$ cat src/rtl/vend_pkg.sv
// rtl/vend_pkg.sv - shared types and helpers for the vending controller
package vend_pkg;

    typedef enum logic [1:0] {
        IDLE,
        CREDIT,
        VEND,
        CHANGE
    } vend_state_e;

    typedef enum logic [1:0] {
        ACC_HOLD,
        ACC_ADD,
        ACC_SUB,
        ACC_CLR
    } acc_op_e;

    // Base bit of product idx's price inside the packed PRICES vector.
    function automatic int price_lsb(input int idx, input int width);
        return idx * width;
    endfunction

endpackage

$ cat src/rtl/vend_fsm_if.sv
// rtl/vend_fsm_if.sv - front-end / dispenser signal bundle for vend_fsm
interface vend_fsm_if #(
    parameter int N_PROD   = 2,
    parameter int CREDIT_W = 8
);
    logic                coin_valid;
    logic [CREDIT_W-1:0] coin_value;
    logic [N_PROD-1:0]   select;
    logic                cancel;
    logic                change_ack;

    logic [N_PROD-1:0]   dispense;
    logic                coin_reject;
    logic                insufficient;
    logic                change_valid;
    logic [CREDIT_W-1:0] change_amount;
    logic [CREDIT_W-1:0] credit;

    modport master (
        output coin_valid, coin_value, select, cancel, change_ack,
        input  dispense, coin_reject, insufficient, change_valid, change_amount, credit
    );

    modport slave (
        input  coin_valid, coin_value, select, cancel, change_ack,
        output dispense, coin_reject, insufficient, change_valid, change_amount, credit
    );
endinterface

$ cat src/rtl/vend_credit_acc.sv
// rtl/vend_credit_acc.sv - credit register with overflow check and add/subtract/clear ops
module vend_credit_acc
    import vend_pkg::*;
#(
    parameter int CREDIT_W = 8
) (
    input  logic                clk,
    input  logic                reset,
    input  acc_op_e             op,
    input  logic [CREDIT_W-1:0] add_value,
    input  logic [CREDIT_W-1:0] sub_value,
    output logic [CREDIT_W-1:0] credit,
    output logic                add_fits
);

    logic [CREDIT_W-1:0] credit_q;
    logic [CREDIT_W-1:0] credit_d;
    logic [CREDIT_W:0]   sum;

    always_comb begin
        sum      = {1'b0, credit_q} + {1'b0, add_value};
        add_fits = ~sum[CREDIT_W];
        credit_d = credit_q;
        case (op)
            ACC_ADD:  if (add_fits) credit_d = sum[CREDIT_W-1:0];
            ACC_SUB:  credit_d = credit_q - sub_value;
            ACC_CLR:  credit_d = '0;
            default:  credit_d = credit_q;
        endcase
    end

    always_ff @(posedge clk) begin
        if (reset) begin
            credit_q <= '0;
        end else begin
            credit_q <= credit_d;
        end
    end

    assign credit = credit_q;

endmodule

$ cat src/rtl/vend_fsm.sv
// rtl/vend_fsm.sv - N-product vending controller: credit, vend, change return
// Optional inactivity auto-refund is built when VEND_TIMEOUT_EN is defined.
module vend_fsm
    import vend_pkg::*;
#(
    parameter int                          N_PROD         = 2,
    parameter int                          CREDIT_W       = 8,
    parameter logic [N_PROD*CREDIT_W-1:0]  PRICES         = {8'd3, 8'd2},
    parameter int                          TIMEOUT_CYCLES = 1000
) (
    input  logic      clk,
    input  logic      reset,
    vend_fsm_if.slave bus
);

    vend_state_e         state_q, state_d;
    logic [N_PROD-1:0]   dispense_q, dispense_d;
    logic                coin_reject_q, coin_reject_d;
    logic                insufficient_q, insufficient_d;
    logic                change_valid_q, change_valid_d;
    logic [CREDIT_W-1:0] change_amount_q, change_amount_d;

    acc_op_e             acc_op;
    logic [CREDIT_W-1:0] credit;
    logic                add_fits;

    logic [CREDIT_W-1:0] price_arr [N_PROD];
    logic                sel_hit;
    logic [CREDIT_W-1:0] sel_price;
    logic [N_PROD-1:0]   sel_onehot;
    logic                coin_live;
    logic                timeout_fire;

    for (genvar g = 0; g < N_PROD; g++) begin : g_price
        assign price_arr[g] = PRICES[price_lsb(g, CREDIT_W) +: CREDIT_W];
    end

    // Highest pressed index with a non-zero price wins; disabled buttons are invisible.
    always_comb begin
        sel_hit    = 1'b0;
        sel_price  = '0;
        sel_onehot = '0;
        for (int i = 0; i < N_PROD; i++) begin
            if (bus.select[i] && (price_arr[i] != '0)) begin
                sel_hit       = 1'b1;
                sel_price     = price_arr[i];
                sel_onehot    = '0;
                sel_onehot[i] = 1'b1;
            end
        end
    end

    assign coin_live = bus.coin_valid && (bus.coin_value != '0);

`ifdef VEND_TIMEOUT_EN
    localparam int TMO_W = (TIMEOUT_CYCLES > 1) ? $clog2(TIMEOUT_CYCLES) : 1;
    localparam logic [TMO_W-1:0] TMO_LAST = TMO_W'(TIMEOUT_CYCLES - 1);

    logic             activity;
    logic [TMO_W-1:0] tmo_cnt_q, tmo_cnt_d;

    always_comb begin
        activity     = bus.coin_valid || (bus.select != '0) || bus.cancel;
        timeout_fire = (state_q == CREDIT) && !activity && (tmo_cnt_q == TMO_LAST);
        tmo_cnt_d    = tmo_cnt_q + TMO_W'(1);
        if ((state_q != CREDIT) || activity || timeout_fire) begin
            tmo_cnt_d = '0;
        end
    end

    always_ff @(posedge clk) begin
        if (reset) begin
            tmo_cnt_q <= '0;
        end else begin
            tmo_cnt_q <= tmo_cnt_d;
        end
    end
`else
    logic unused_timeout;
    assign unused_timeout = ^TIMEOUT_CYCLES;
    assign timeout_fire   = 1'b0;
`endif

    always_comb begin
        state_d         = state_q;
        dispense_d      = '0;
        coin_reject_d   = 1'b0;
        insufficient_d  = 1'b0;
        change_valid_d  = change_valid_q;
        change_amount_d = change_amount_q;
        acc_op          = ACC_HOLD;

        case (state_q)
            IDLE, CREDIT: begin
                // Cancel/select are judged against current credit; a coin arriving with them bounces.
                if ((state_q == CREDIT) && (bus.cancel || timeout_fire)) begin
                    state_d         = CHANGE;
                    change_valid_d  = 1'b1;
                    change_amount_d = credit;
                    coin_reject_d   = coin_live;
                end else if (sel_hit) begin
                    coin_reject_d = coin_live;
                    if (credit >= sel_price) begin
                        state_d    = VEND;
                        acc_op     = ACC_SUB;
                        dispense_d = sel_onehot;
                    end else begin
                        insufficient_d = 1'b1;
                    end
                end else if (coin_live) begin
                    if (add_fits) begin
                        acc_op  = ACC_ADD;
                        state_d = CREDIT;
                    end else begin
                        coin_reject_d = 1'b1;
                    end
                end
            end
            VEND: begin
                coin_reject_d = coin_live;
                if (credit != '0) begin
                    state_d         = CHANGE;
                    change_valid_d  = 1'b1;
                    change_amount_d = credit;
                end else begin
                    state_d = IDLE;
                end
            end
            CHANGE: begin
                coin_reject_d = coin_live;
                if (bus.change_ack) begin
                    state_d         = IDLE;
                    acc_op          = ACC_CLR;
                    change_valid_d  = 1'b0;
                    change_amount_d = '0;
                end
            end
            default: state_d = IDLE;
        endcase
    end

    always_ff @(posedge clk) begin
        if (reset) begin
            state_q         <= IDLE;
            dispense_q      <= '0;
            coin_reject_q   <= 1'b0;
            insufficient_q  <= 1'b0;
            change_valid_q  <= 1'b0;
            change_amount_q <= '0;
        end else begin
            state_q         <= state_d;
            dispense_q      <= dispense_d;
            coin_reject_q   <= coin_reject_d;
            insufficient_q  <= insufficient_d;
            change_valid_q  <= change_valid_d;
            change_amount_q <= change_amount_d;
        end
    end

    vend_credit_acc #(
        .CREDIT_W (CREDIT_W)
    ) u_credit_acc (
        .clk       (clk),
        .reset     (reset),
        .op        (acc_op),
        .add_value (bus.coin_value),
        .sub_value (sel_price),
        .credit    (credit),
        .add_fits  (add_fits)
    );

    assign bus.dispense      = dispense_q;
    assign bus.coin_reject   = coin_reject_q;
    assign bus.insufficient  = insufficient_q;
    assign bus.change_valid  = change_valid_q;
    assign bus.change_amount = change_amount_q;
    assign bus.credit        = credit;

endmodule

$ cat src/flat_wrapper.sv
// flat-port wrapper written by rule: the top's interface ports become plain ports
module vend_fsm_flat import vend_pkg::*;
#(
    parameter int                          N_PROD         = 2,
    parameter int                          CREDIT_W       = 8,
    parameter logic [N_PROD*CREDIT_W-1:0]  PRICES         = {8'd3, 8'd2},
    parameter int                          TIMEOUT_CYCLES = 1000
)
  (clk, reset, bus_coin_valid, bus_coin_value, bus_select, bus_cancel, bus_change_ack, bus_dispense, bus_coin_reject, bus_insufficient, bus_change_valid, bus_change_amount, bus_credit);
  vend_fsm_if #(.N_PROD(N_PROD), .CREDIT_W(CREDIT_W)) bus_i ();
  input  logic clk;
  input  logic reset;
  input wire logic [$bits(bus_i.coin_valid)-1:0] bus_coin_valid;
  input wire logic [$bits(bus_i.coin_value)-1:0] bus_coin_value;
  input wire logic [$bits(bus_i.select)-1:0] bus_select;
  input wire logic [$bits(bus_i.cancel)-1:0] bus_cancel;
  input wire logic [$bits(bus_i.change_ack)-1:0] bus_change_ack;
  output wire logic [$bits(bus_i.dispense)-1:0] bus_dispense;
  output wire logic [$bits(bus_i.coin_reject)-1:0] bus_coin_reject;
  output wire logic [$bits(bus_i.insufficient)-1:0] bus_insufficient;
  output wire logic [$bits(bus_i.change_valid)-1:0] bus_change_valid;
  output wire logic [$bits(bus_i.change_amount)-1:0] bus_change_amount;
  output wire logic [$bits(bus_i.credit)-1:0] bus_credit;
  assign bus_i.coin_valid = bus_coin_valid;
  assign bus_i.coin_value = bus_coin_value;
  assign bus_i.select = bus_select;
  assign bus_i.cancel = bus_cancel;
  assign bus_i.change_ack = bus_change_ack;
  assign bus_dispense = bus_i.dispense;
  assign bus_coin_reject = bus_i.coin_reject;
  assign bus_insufficient = bus_i.insufficient;
  assign bus_change_valid = bus_i.change_valid;
  assign bus_change_amount = bus_i.change_amount;
  assign bus_credit = bus_i.credit;
  vend_fsm #(.N_PROD(N_PROD), .CREDIT_W(CREDIT_W), .PRICES(PRICES), .TIMEOUT_CYCLES(TIMEOUT_CYCLES)) u_core (.clk(clk), .reset(reset), .bus(bus_i));
endmodule
$ cat config.mk
export PLATFORM = asap7
export DESIGN_NAME = vend_fsm_flat
export DESIGN_NICKNAME = d
export VERILOG_FILES = /design/src/rtl/vend_pkg.sv /design/src/rtl/vend_fsm_if.sv /design/src/rtl/vend_credit_acc.sv /design/src/rtl/vend_fsm.sv /design/src/flat_wrapper.sv
export SDC_FILE = /design/constraint.sdc
export NUM_CORES = 1
export LEC_CHECK = 0
export BUFFER_PORTS_ARGS = -buffer_cell BUFx3_ASAP7_75t_R
export CAP_MARGIN = 5
export CORE_MARGIN = 1
export CORE_UTILIZATION = 40
export CORNER = BC
export DETAILED_ROUTE_END_ITERATION = 12
export PLACE_DENSITY_LB_ADDON = 0.3
export SYNTH_ARGS = -nofsm -noshare
export SYNTH_HDL_FRONTEND = slang
export SYNTH_SLANG_ARGS = --single-unit
$ cat constraint.sdc
# times in ps, capacitances in fF
create_clock -name clk -period 645 [get_ports clk]
set_input_delay 0 -clock clk [delete_from_list [all_inputs] [get_ports clk]]
set_output_delay 0 -clock clk [all_outputs]
set_load 2 [all_outputs]
==> impl_metrics.env, run 1 <==
export IMPL_dp_slack_ps=349
export IMPL_worstRegToRegCells=9
export IMPL_yosys_area_share_simple_pct=24.4
export IMPL_h_tree_depth=1
export IMPL_grt_pass1_wl_um=919
export IMPL_cts_hold_fix_buffers=13
export IMPL_synthTopCellsByCount="INVx1, DFFHQNx1, NAND2x1, AND2x2, AO21x1"
export IMPL_grt_overflow=0
export IMPL_syn_area_um2=27.5
export IMPL_dieArea_um2=106
export IMPL_io_buffers=35
export IMPL_area_growth_pct=17.7
export IMPL_worstHoldEndpoint="u_core.bus.dispense[1]"
export IMPL_finalSetupViolations=0
export IMPL_n_fill_cell=361
export IMPL_path_max_fanout=13
export IMPL_hold_viol_final=0
export IMPL_drc_errors=0
export IMPL_worstSetupEndpointType="flop"
export IMPL_synthArstFlopShare_pct=0
export IMPL_clock_sinks=23
export IMPL_coreArea_um2=66.9
export IMPL_place_area_um2=30.9
export IMPL_critPathMostFrequentCell="MAJx2"
export IMPL_dr_total_vias=2114
export IMPL_rows=30
export IMPL_ys_flop_type="DFFHQNx1"
export IMPL_max_vdd_ir_drop_uv=2200
export IMPL_crit_chain="INVx1 > AND2x2 > FAx1 > MAJx2 > MAJx2 > OA221x2 > AOI21x1 > AO221x1 > AND3x2"
export IMPL_layout_drive_gt1_share_pct=40.6
export IMPL_pwr_density_cell_nw_per_um2=12500
export IMPL_cts_setup_buffers=0
export IMPL_synth_area_leaders="DFFHQNx1, NAND2x1, XNOR2x2"
export IMPL_slowest_stage="DFFHQNx1"
export IMPL_grt_pass1_vias=1997
export IMPL_yosys_warnings=1
export IMPL_dr_wl_m4_um=51
export IMPL_cp_data_arrival_time_ps=325
export IMPL_routed_wl_m3_um=261
export IMPL_drtPass1Iterations=2
export IMPL_fin_util_pct=48.3
export IMPL_final_antenna_net_count=0
export IMPL_cts_tree="built"
export IMPL_cts_root_buf="BUFx2"
export IMPL_start_util_pct=41.1
export IMPL_status="complete, no violations"
export IMPL_r2r_start="u_core.u_credit_acc.credit[0]"
export IMPL_tightest_slew_ps=89.3
export IMPL_hold_worst_slack_ps=1.31
export IMPL_synthAdderAreaFrac_pct=2.65
export IMPL_rsz0062_at_grt="false"
export IMPL_reg2reg_to="u_core.u_credit_acc.credit[6]"
export IMPL_dieWidth_um=10.3
export IMPL_cts_buffers=3
export IMPL_wire_per_inst_um=1.74
export IMPL_via_per_inst=6.48
export IMPL_fin_crit_ps=297
export IMPL_worstHoldStart="bus_select[1]"
export IMPL_nNetsFinal=283
export IMPL_synth_area_leader_cell="DFFHQNx1"
export IMPL_whs_path_depth=4
export IMPL_final_max_slew_viol_count=0
export IMPL_place_hpwl_um=434
export IMPL_ctsResizeCount=0
export IMPL_synth_compound_area_share_pct=29.7
export IMPL_start_kind="flop"
export IMPL_ys_ff_latch=23
export IMPL_syn_nets=244
export IMPL_max_stage_delay_ps=61
export IMPL_place_gp_congestion=0.549
export IMPL_path_class="reg2reg"
export IMPL_ctsLongestPathBuffers=2
export IMPL_grt_usage_pct=6.50
export IMPL_post_route_period_util_pct=46.0
export IMPL_fin_area_um2=32.3
export IMPL_r2r_slack_ps=348
export IMPL_slew_headroom_pct=72.1
export IMPL_yosysSeqAreaShare_pct=24.4
export IMPL_clk_pin_slew_ps=31
export IMPL_synth_top_area_share_pct=24.4
export IMPL_hp_class="in2reg"
export IMPL_cp_buffers_inverters=1
export IMPL_syn_inst=228
export IMPL_crit_family="compound AO/OA/AOI/OAI gates"
export IMPL_wl_m2_um=239
export IMPL_fp_dieH_um=10.3
export IMPL_cap_violations=0
export IMPL_required_ps=674
export IMPL_setup_total_negative_slack_ps=0
export IMPL_yosysUniqueCellTypes=39
export IMPL_clk_latency_ps=37
export IMPL_totalWireLength_um=568
export IMPL_power_leakage_nw=20.0
export IMPL_ios=36
export IMPL_setup_slack_ps=348
export IMPL_drt_initial_drc_count=43
export IMPL_insertedDiodeCount=0
export IMPL_grt_max_degree=19
export IMPL_synth_comb_area_leader="compound AO/OA/AOI/OAI gates"
export IMPL_max_freq_mhz=3370
export IMPL_synth_xor_area_share_pct=7.59
export IMPL_yosysMostFrequentCell="INVx1"
export IMPL_skew_ps=3.32
export IMPL_avgSynthCellArea_um2=0.121
==> cell type report <==
cell class                      instances  area, um2  area share (%)
Multi-Input combinational cell        152       17.7            54.6
Sequential cell                        23       6.71            20.7
Timing Repair Buffer                   48       4.01            12.4
Inverter                               39       1.75            5.41
Tap cell                               60       1.75            5.41
Clock buffer                            4      0.452            1.40
==> logic make-up after synthesis <==
kind of cell,Yosys count
xor+xnor,13
fa+ha+maj,5
buf+inv,53
flops,23
compound gates,62
simple gates,72
==> power by group <==
part	switching (mW)	leakage, nW	internal (mW)	total, mW
Clock	0.0178	0.359	0.0169	0.0347
Combinational	0.128	15.9	0.131	0.259
Sequential	0.0283	3.75	0.0818	0.110
Total	0.174	20.0	0.229	0.403
==> metal layers <==
layer,vias up,share of wire [%],track usage (%)
M1,855,-,-
M2,1130,42,15.4
M3,116,46,12.9
M4,13,9.0,1.65
M5,0,2.6,1.60
M6,0,0,0
M7,-,0,0
==> worst reg2reg max path, delay by kind of cell, from the launching register on <==
kind | cells | stage delay, ps
flip-flops | 1 | 61
AO/OA/AOI/OAI | 3 | 102
AND/OR/NAND/NOR | 2 | 39
adder cells (fa/ha/maj) | 3 | 72
buffers and inverters | 1 | 16
==> through the flow <==
step | std cells | power, mW
finish | 326 | 0.403
global placement | 309 | 0.367
floorplan | 228 | 0.341
global route | 326 | 0.416
detailed placement | 309 | 0.367
CTS | 326 | 0.404
==> worst max-delay path by stage <==
stage | slack [ps] | depth (start not counted) | start | end
finish | 348 | 9 | u_core.u_credit_acc.credit[0] | u_core.u_credit_acc.credit[6]
global route | 340 | 9 | u_core.u_credit_acc.credit[0] | u_core.u_credit_acc.credit[6]
CTS | 350 | 9 | u_core.u_credit_acc.credit[0] | u_core.u_credit_acc.credit[6]
detailed placement | 349 | 9 | u_core.u_credit_acc.credit[0] | u_core.u_credit_acc.credit[6]
global placement | 351 | 9 | u_core.u_credit_acc.credit[0] | u_core.u_credit_acc.credit[6]
floorplan | 376 | 11 | u_core.u_credit_acc.credit[0] | u_core.u_credit_acc.credit[6]
==> layout by cell type, fill, tap and decap left out, types with 9 or more instances in the layout <==
master and count:
BUFx3 35, AND3x1 10, DFFHQNx1 23, BUFx2 16
AND2x2 18, OR3x1 9, NAND2x1 19, AO21x1 11
XNOR2x2 10, OAI22x1 9, INVx1 36
==> state kept, by name, indices dropped and copies added, names as in the netlist <==
name and count:
u_core.bus.change_amount 8, u_core.u_credit_acc.credit 8, u_core.bus.dispense 2, u_core.state_q 2
u_core.bus.change_valid 1, u_core.bus.coin_reject 1, u_core.bus.insufficient 1
Note: power is estimated with default switching activity, not from simulation.
==> inputs of run 2 (changes only) <==
==> constraint.sdc (replaced) <==
# times in ps, capacitances in fF
create_clock -name clk -period 255 [get_ports clk]
set_input_delay 0 -clock clk [delete_from_list [all_inputs] [get_ports clk]]
set_output_delay 0 -clock clk [all_outputs]
set_load 2 [all_outputs]
==> impl_metrics.env, run 2 (synthesis results as in run 1) <==
export IMPL_place_area_um2=32.1
export IMPL_power_leakage_nw=21.3
export IMPL_power_total_mw=1.06
export IMPL_hp_class="in2reg"
export IMPL_final_max_slew_viol_count=0
export IMPL_tightest_slew_ps=86.9
export IMPL_insertedDiodeCount=0
export IMPL_dieArea_um2=106
export IMPL_clk_pin_slew_ps=31
export IMPL_grt_usage_pct=6.97
export IMPL_most_common_layout_cells="BUFx3, INVx1, DFFHQNx1"
export IMPL_grt_pass1_vias=2112
export IMPL_cts_tree="built"
export IMPL_final_antenna_net_count=0
export IMPL_start_kind="flop"
export IMPL_totalWireLength_um=599
export IMPL_cts_root_buf="BUFx2"
export IMPL_worstRegToRegCells=10
export IMPL_cts_buffers=3
export IMPL_drtPass1Iterations=4
export IMPL_setup_total_negative_slack_ps=0
export IMPL_cp_data_arrival_time_ps=271
export IMPL_place_hpwl_um=465
export IMPL_nNetsFinal=297
export IMPL_cap_violations=0
export IMPL_required_ps=280
export IMPL_ios=36
export IMPL_whs_path_depth=4
export IMPL_path_class="reg2reg"
export IMPL_h_tree_depth=1
export IMPL_finalSetupViolations=0
export IMPL_clock_sinks=23
export IMPL_dieWidth_um=10.3
export IMPL_grt_overflow=0
export IMPL_finalNonFillerCells=340
export IMPL_grt_max_degree=19
export IMPL_ctsLongestPathBuffers=2
export IMPL_r2r_slack_ps=9
export IMPL_wl_m2_um=255
export IMPL_worstSetupEndpointType="flop"
export IMPL_rsz0062_at_grt="false"
export IMPL_io_buffers=35
export IMPL_post_route_period_util_pct=96.3
export IMPL_slew_headroom_pct=72.8
export IMPL_fin_area_um2=33.5
export IMPL_final_common_cell="BUFx3"
export IMPL_drc_errors=0
export IMPL_skew_ps=3.46
export IMPL_layout_drive_gt1_share_pct=44.3
export IMPL_via_per_inst=6.50
export IMPL_path_max_fanout=9
export IMPL_reg2reg_to="u_core.u_credit_acc.credit[2]"
export IMPL_drt_initial_drc_count=40
export IMPL_wire_per_inst_um=1.76
export IMPL_max_vdd_ir_drop_uv=7060
export IMPL_start_util_pct=41.1
export IMPL_place_gp_congestion=0.534
export IMPL_status="complete, no violations"
export IMPL_area_growth_pct=21.9
export IMPL_worstHoldEndpoint="u_core.bus.dispense[1]"
export IMPL_grt_pass1_wl_um=977
export IMPL_worstHoldStart="bus_select[1]"
export IMPL_ctsResizeCount=0
export IMPL_dp_cells=321
export IMPL_fin_crit_ps=246
export IMPL_clk_latency_ps=37
export IMPL_hold_viol_final=0
export IMPL_coreArea_um2=66.9
export IMPL_rows=30
export IMPL_hold_worst_slack_ps=0.725
export IMPL_routed_wl_m3_um=277
export IMPL_pwr_density_cell_nw_per_um2=31700
export IMPL_dr_total_vias=2211
export IMPL_dr_wl_m4_um=45
export IMPL_max_freq_mhz=4070
export IMPL_fp_dieH_um=10.3
export IMPL_r2r_start="u_core.u_credit_acc.credit[0]"
## run 2: layout make-up
type | instances | area [um2]
Fill cell | 352 | 33.4
Multi-Input combinational cell | 152 | 17.7
Sequential cell | 23 | 6.71
Timing Repair Buffer | 62 | 5.23
Inverter | 39 | 1.79
Tap cell | 60 | 1.75
Clock buffer | 4 | 0.292
## run 2: power breakdown
group          total [mW]  leakage, nW  switching, mW  internal [mW]
registers           0.244         3.75         0.0380          0.207
logic               0.753         17.4          0.374          0.379
clock network      0.0657        0.174         0.0446         0.0211
## run 2: stage by stage
step / util, % / setup slack (ps)
after floorplan: - / -1.83
after global placement: 48.0 / 13.9
after detailed placement: 48.0 / 12.4
after CTS: 49.7 / 8.04
after global routing: 50.1 / 2.93
final: 50.1 / 9.33
## run 2: repair_timing
action / 4_1_cts / 5_1_grt
setup endpoints to repair: 0 / 1
endpoints found under the hold margin: 8 / 1
setup buffers: 0 / 2
hold buffers: 12 / 1
## run 2: per-layer routing
layer | track usage, % | vias to the layer above | share of wire (%)
M1 | - | 883 | -
M2 | 16.6 | 1186 | 43
M3 | 13.4 | 123 | 46
M4 | 1.57 | 19 | 7.5
M5 | 2.26 | 0 | 3.5
M6 | 0 | 0 | 0
M7 | 0 | - | 0
## run 2: worst max path at each step
stage,cells past startpoint,end,startpoint
final,10,u_core.u_credit_acc.credit[2],u_core.u_credit_acc.credit[0]
after global routing,10,u_core.u_credit_acc.credit[2],u_core.u_credit_acc.credit[0]
after CTS,10,u_core.u_credit_acc.credit[2],u_core.u_credit_acc.credit[0]
after detailed placement,9,u_core.u_credit_acc.credit[6],u_core.u_credit_acc.credit[0]
after global placement,9,u_core.u_credit_acc.credit[6],u_core.u_credit_acc.credit[0]
after floorplan,11,u_core.u_credit_acc.credit[6],u_core.u_credit_acc.credit[0]
## run 2: critical path, cell delays in order (launching register included)
cell      delay, ps
DFFHQNx1         47
INVx3             8
AND2x4           15
FAx1             20
MAJx2            25
MAJx2            23
OA221x2          26
AOI21x1          24
BUFx3            23
OAI22x1           9
AOI211x1         11
==> inputs of run 3 (changes only) <==
--- a/config.mk
+++ b/config.mk
@@ -5,11 +5,13 @@
 export SDC_FILE = /design/constraint.sdc
 export NUM_CORES = 1
 export LEC_CHECK = 0
+export ABC_AREA = 1
 export BUFFER_PORTS_ARGS = -buffer_cell BUFx3_ASAP7_75t_R
 export CAP_MARGIN = 5
 export CORE_MARGIN = 1
 export CORE_UTILIZATION = 40
 export CORNER = BC
+export CTS_CLUSTER_SIZE = 25
 export DETAILED_ROUTE_END_ITERATION = 12
 export PLACE_DENSITY_LB_ADDON = 0.3
 export SYNTH_ARGS = -nofsm -noshare
==> impl_metrics.env, run 3 <==
export IMPL_ctsLongestPathBuffers=2
export IMPL_place_area_um2=35.5
export IMPL_drc_errors=0
export IMPL_rsz0062_at_grt="false"
export IMPL_yosysMostFrequentCell="INVx1"
export IMPL_ys_flop_type="DFFHQNx1"
export IMPL_fin_crit_ps=223
export IMPL_finalSetupViolations=0
export IMPL_top_usage_layer="M2"
export IMPL_synth_compound_area_share_pct=31.3
export IMPL_h_tree_depth=1
export IMPL_grt_pass1_vias=2200
export IMPL_drt_initial_drc_count=24
export IMPL_slew_headroom_pct=68.5
export IMPL_clock_power_share_pct=5.4
export IMPL_synth_top_area_share_pct=21.3
export IMPL_max_freq_mhz=4480
export IMPL_power_leakage_nw=22.7
export IMPL_switchingPower_mw=0.597
export IMPL_setup_total_negative_slack_ps=0
export IMPL_m3_usage_pct=13.8
export IMPL_fin_area_um2=36.4
export IMPL_setup_slack_ps=32.0
export IMPL_fin_util_pct=47.9
export IMPL_cts_root_buf="BUFx2"
export IMPL_grt_overflow=0
export IMPL_status="complete, no violations"
export IMPL_ios=36
export IMPL_rows=32
export IMPL_fp_dieH_um=10.9
export IMPL_dr_total_vias=2254
export IMPL_ctsResizeCount=0
export IMPL_clk_latency_ps=37
export IMPL_syn_nets=290
export IMPL_synth_xor_area_share_pct=9.67
export IMPL_area_growth_pct=15.6
export IMPL_wire_per_inst_um=1.61
export IMPL_yosys_warnings=1
export IMPL_cts_tree="built"
export IMPL_coreArea_um2=76.0
export IMPL_dieWidth_um=10.9
export IMPL_grt_pass1_wl_um=1010
export IMPL_ys_ff_latch=23
export IMPL_drtPass1Iterations=3
export IMPL_yosysSeqAreaShare_pct=21.3
export IMPL_synthTopCellsByCount="INVx1, OAI21x1, NAND2x1, AOI21x1, DFFHQNx1"
export IMPL_cts_setup_buffers=0
export IMPL_internal_power_mw=0.587
export IMPL_synth_area_leader_cell="DFFHQNx1"
export IMPL_clk_pin_slew_ps=29
export IMPL_dieArea_um2=118
export IMPL_skew_ps=2.98
export IMPL_comb_power_share_pct=72.7
export IMPL_final_antenna_net_count=0
export IMPL_clock_sinks=23
export IMPL_grt_max_degree=13
export IMPL_required_ps=282
export IMPL_syn_inst=274
export IMPL_start_util_pct=41.4
export IMPL_post_route_period_util_pct=87.5
export IMPL_cap_violations=0
export IMPL_worstSetupEndpointType="flop"
export IMPL_hp_class="in2reg"
export IMPL_place_hpwl_um=510
export IMPL_dp_slack_ps=34.4
export IMPL_grt_usage_pct=6.47
export IMPL_max_vdd_ir_drop_uv=5750
export IMPL_hold_viol_final=0
export IMPL_syn_area_um2=31.5
export IMPL_final_max_slew_viol_count=0
export IMPL_p_seq_share_pct=21.9
export IMPL_cts_hold_fix_buffers=8
export IMPL_yosys_area_share_simple_pct=24.8
export IMPL_tightest_slew_ps=101
export IMPL_pwr_density_cell_nw_per_um2=32500
export IMPL_path_class="reg2reg"
export IMPL_synth_comb_area_leader="compound AO/OA/AOI/OAI gates"
export IMPL_totalWireLength_um=606
export IMPL_via_per_inst=5.98
export IMPL_nNetsFinal=330
export IMPL_start_kind="flop"
export IMPL_avgSynthCellArea_um2=0.115
export IMPL_layout_drive_gt1_share_pct=33.9
export IMPL_grtUsagem2_pct=14.5
export IMPL_m4_usage_pct=1.40
export IMPL_io_buffers=35
export IMPL_insertedDiodeCount=0
export IMPL_synthAdderAreaFrac_pct=0.648
export IMPL_yosysUniqueCellTypes=26
export IMPL_synthArstFlopShare_pct=0
export IMPL_cts_buffers=3
export IMPL_swShare_pct=50.4
export IMPL_most_common_layout_cells="BUFx3, INVx1, OAI21x1"
export IMPL_synth_area_leaders="DFFHQNx1, OAI21x1, AOI21x1"
export IMPL_hold_worst_slack_ps=1.32
export IMPL_cp_data_arrival_time_ps=250
export IMPL_place_gp_congestion=0.542
export IMPL_path_max_fanout=10
export IMPL_final_common_cell="BUFx3"
## run 3: cell count changes after synthesis, moves of 4 or more
cell / change
NOR2x1: +16
AO21x1: -9
AO221x1: -7
INVx2: +8
OR3x1: -9
AND2x2: -10
NAND2x1: +15
OAI21x1: +33
OAI22x1: -7
AO22x1: -6
MAJx2: -4
XOR2x2: +9
AOI21x1: +29
## run 3: cells by family after synthesis
| kind of cell | after synthesis |
|---|---|
| xor+xnor | 19 |
| buf+inv | 65 |
| fa+ha+maj | 1 |
| compound gates | 84 |
| simple gates | 82 |
| flops | 23 |
## run 3: metrics by stage
step	power [mW]	instances
after floorplan	1.02	274
after global placement	1.12	365
after detailed placement	1.13	365
after CTS	1.19	377
after global routing	1.23	377
final	1.18	377
## run 3: power by group through the flow
stage               registers [mW]  logic (mW)  clock network [mW]
global route                 0.262       0.901              0.0678
detailed placement           0.265       0.862                   0
global placement             0.265       0.859                   0
CTS                          0.259       0.867              0.0650
finish                       0.259       0.861              0.0639
floorplan                    0.241       0.779                   0
## run 3: cell type report
| cell class | count | area, um2 |
|---|---|---|
| Fill cell | 434 | 39.6 |
| Multi-Input combinational cell | 186 | 20.9 |
| Sequential cell | 23 | 6.71 |
| Timing Repair Buffer | 50 | 4.26 |
| Inverter | 50 | 2.38 |
| Tap cell | 64 | 1.87 |
| Clock buffer | 4 | 0.292 |
## run 3: worst paths after layout
| check | start | end | slack [ps] | depth (start not counted) |
|---|---|---|---|---|
| hold reg to reg | u_core.bus.change_amount[6] | u_core.bus.change_amount[6] | 50 | 3 |
| setup / recovery | u_core.u_credit_acc.credit[2] | u_core.u_credit_acc.credit[7] | 32 | 9 |
| setup reg to reg | u_core.u_credit_acc.credit[2] | u_core.u_credit_acc.credit[7] | 32 | 9 |
| hold / removal | bus_coin_valid | u_core.state_q[0] | 1 | 6 |
## run 3: worst max-delay path, stage by stage (launching register included)
cell and delay, ps:
DFFHQNx1 61, INVx2 25, NAND2x1 20, NAND2x1 14, OAI21x1 11, OAI21x1 17, OAI21x1 11, BUFx3 24
AND2x2 21, AOI21x1 7
## run 3: metal layers
metal,wire length [um],vias to the layer above,share of wire [%]
M2,253,1218,42
M3,307,71,51
M6,0,0,0
M1,-,942,-
M4,29,23,4.8
M5,17,0,2.8
M7,0,-,0
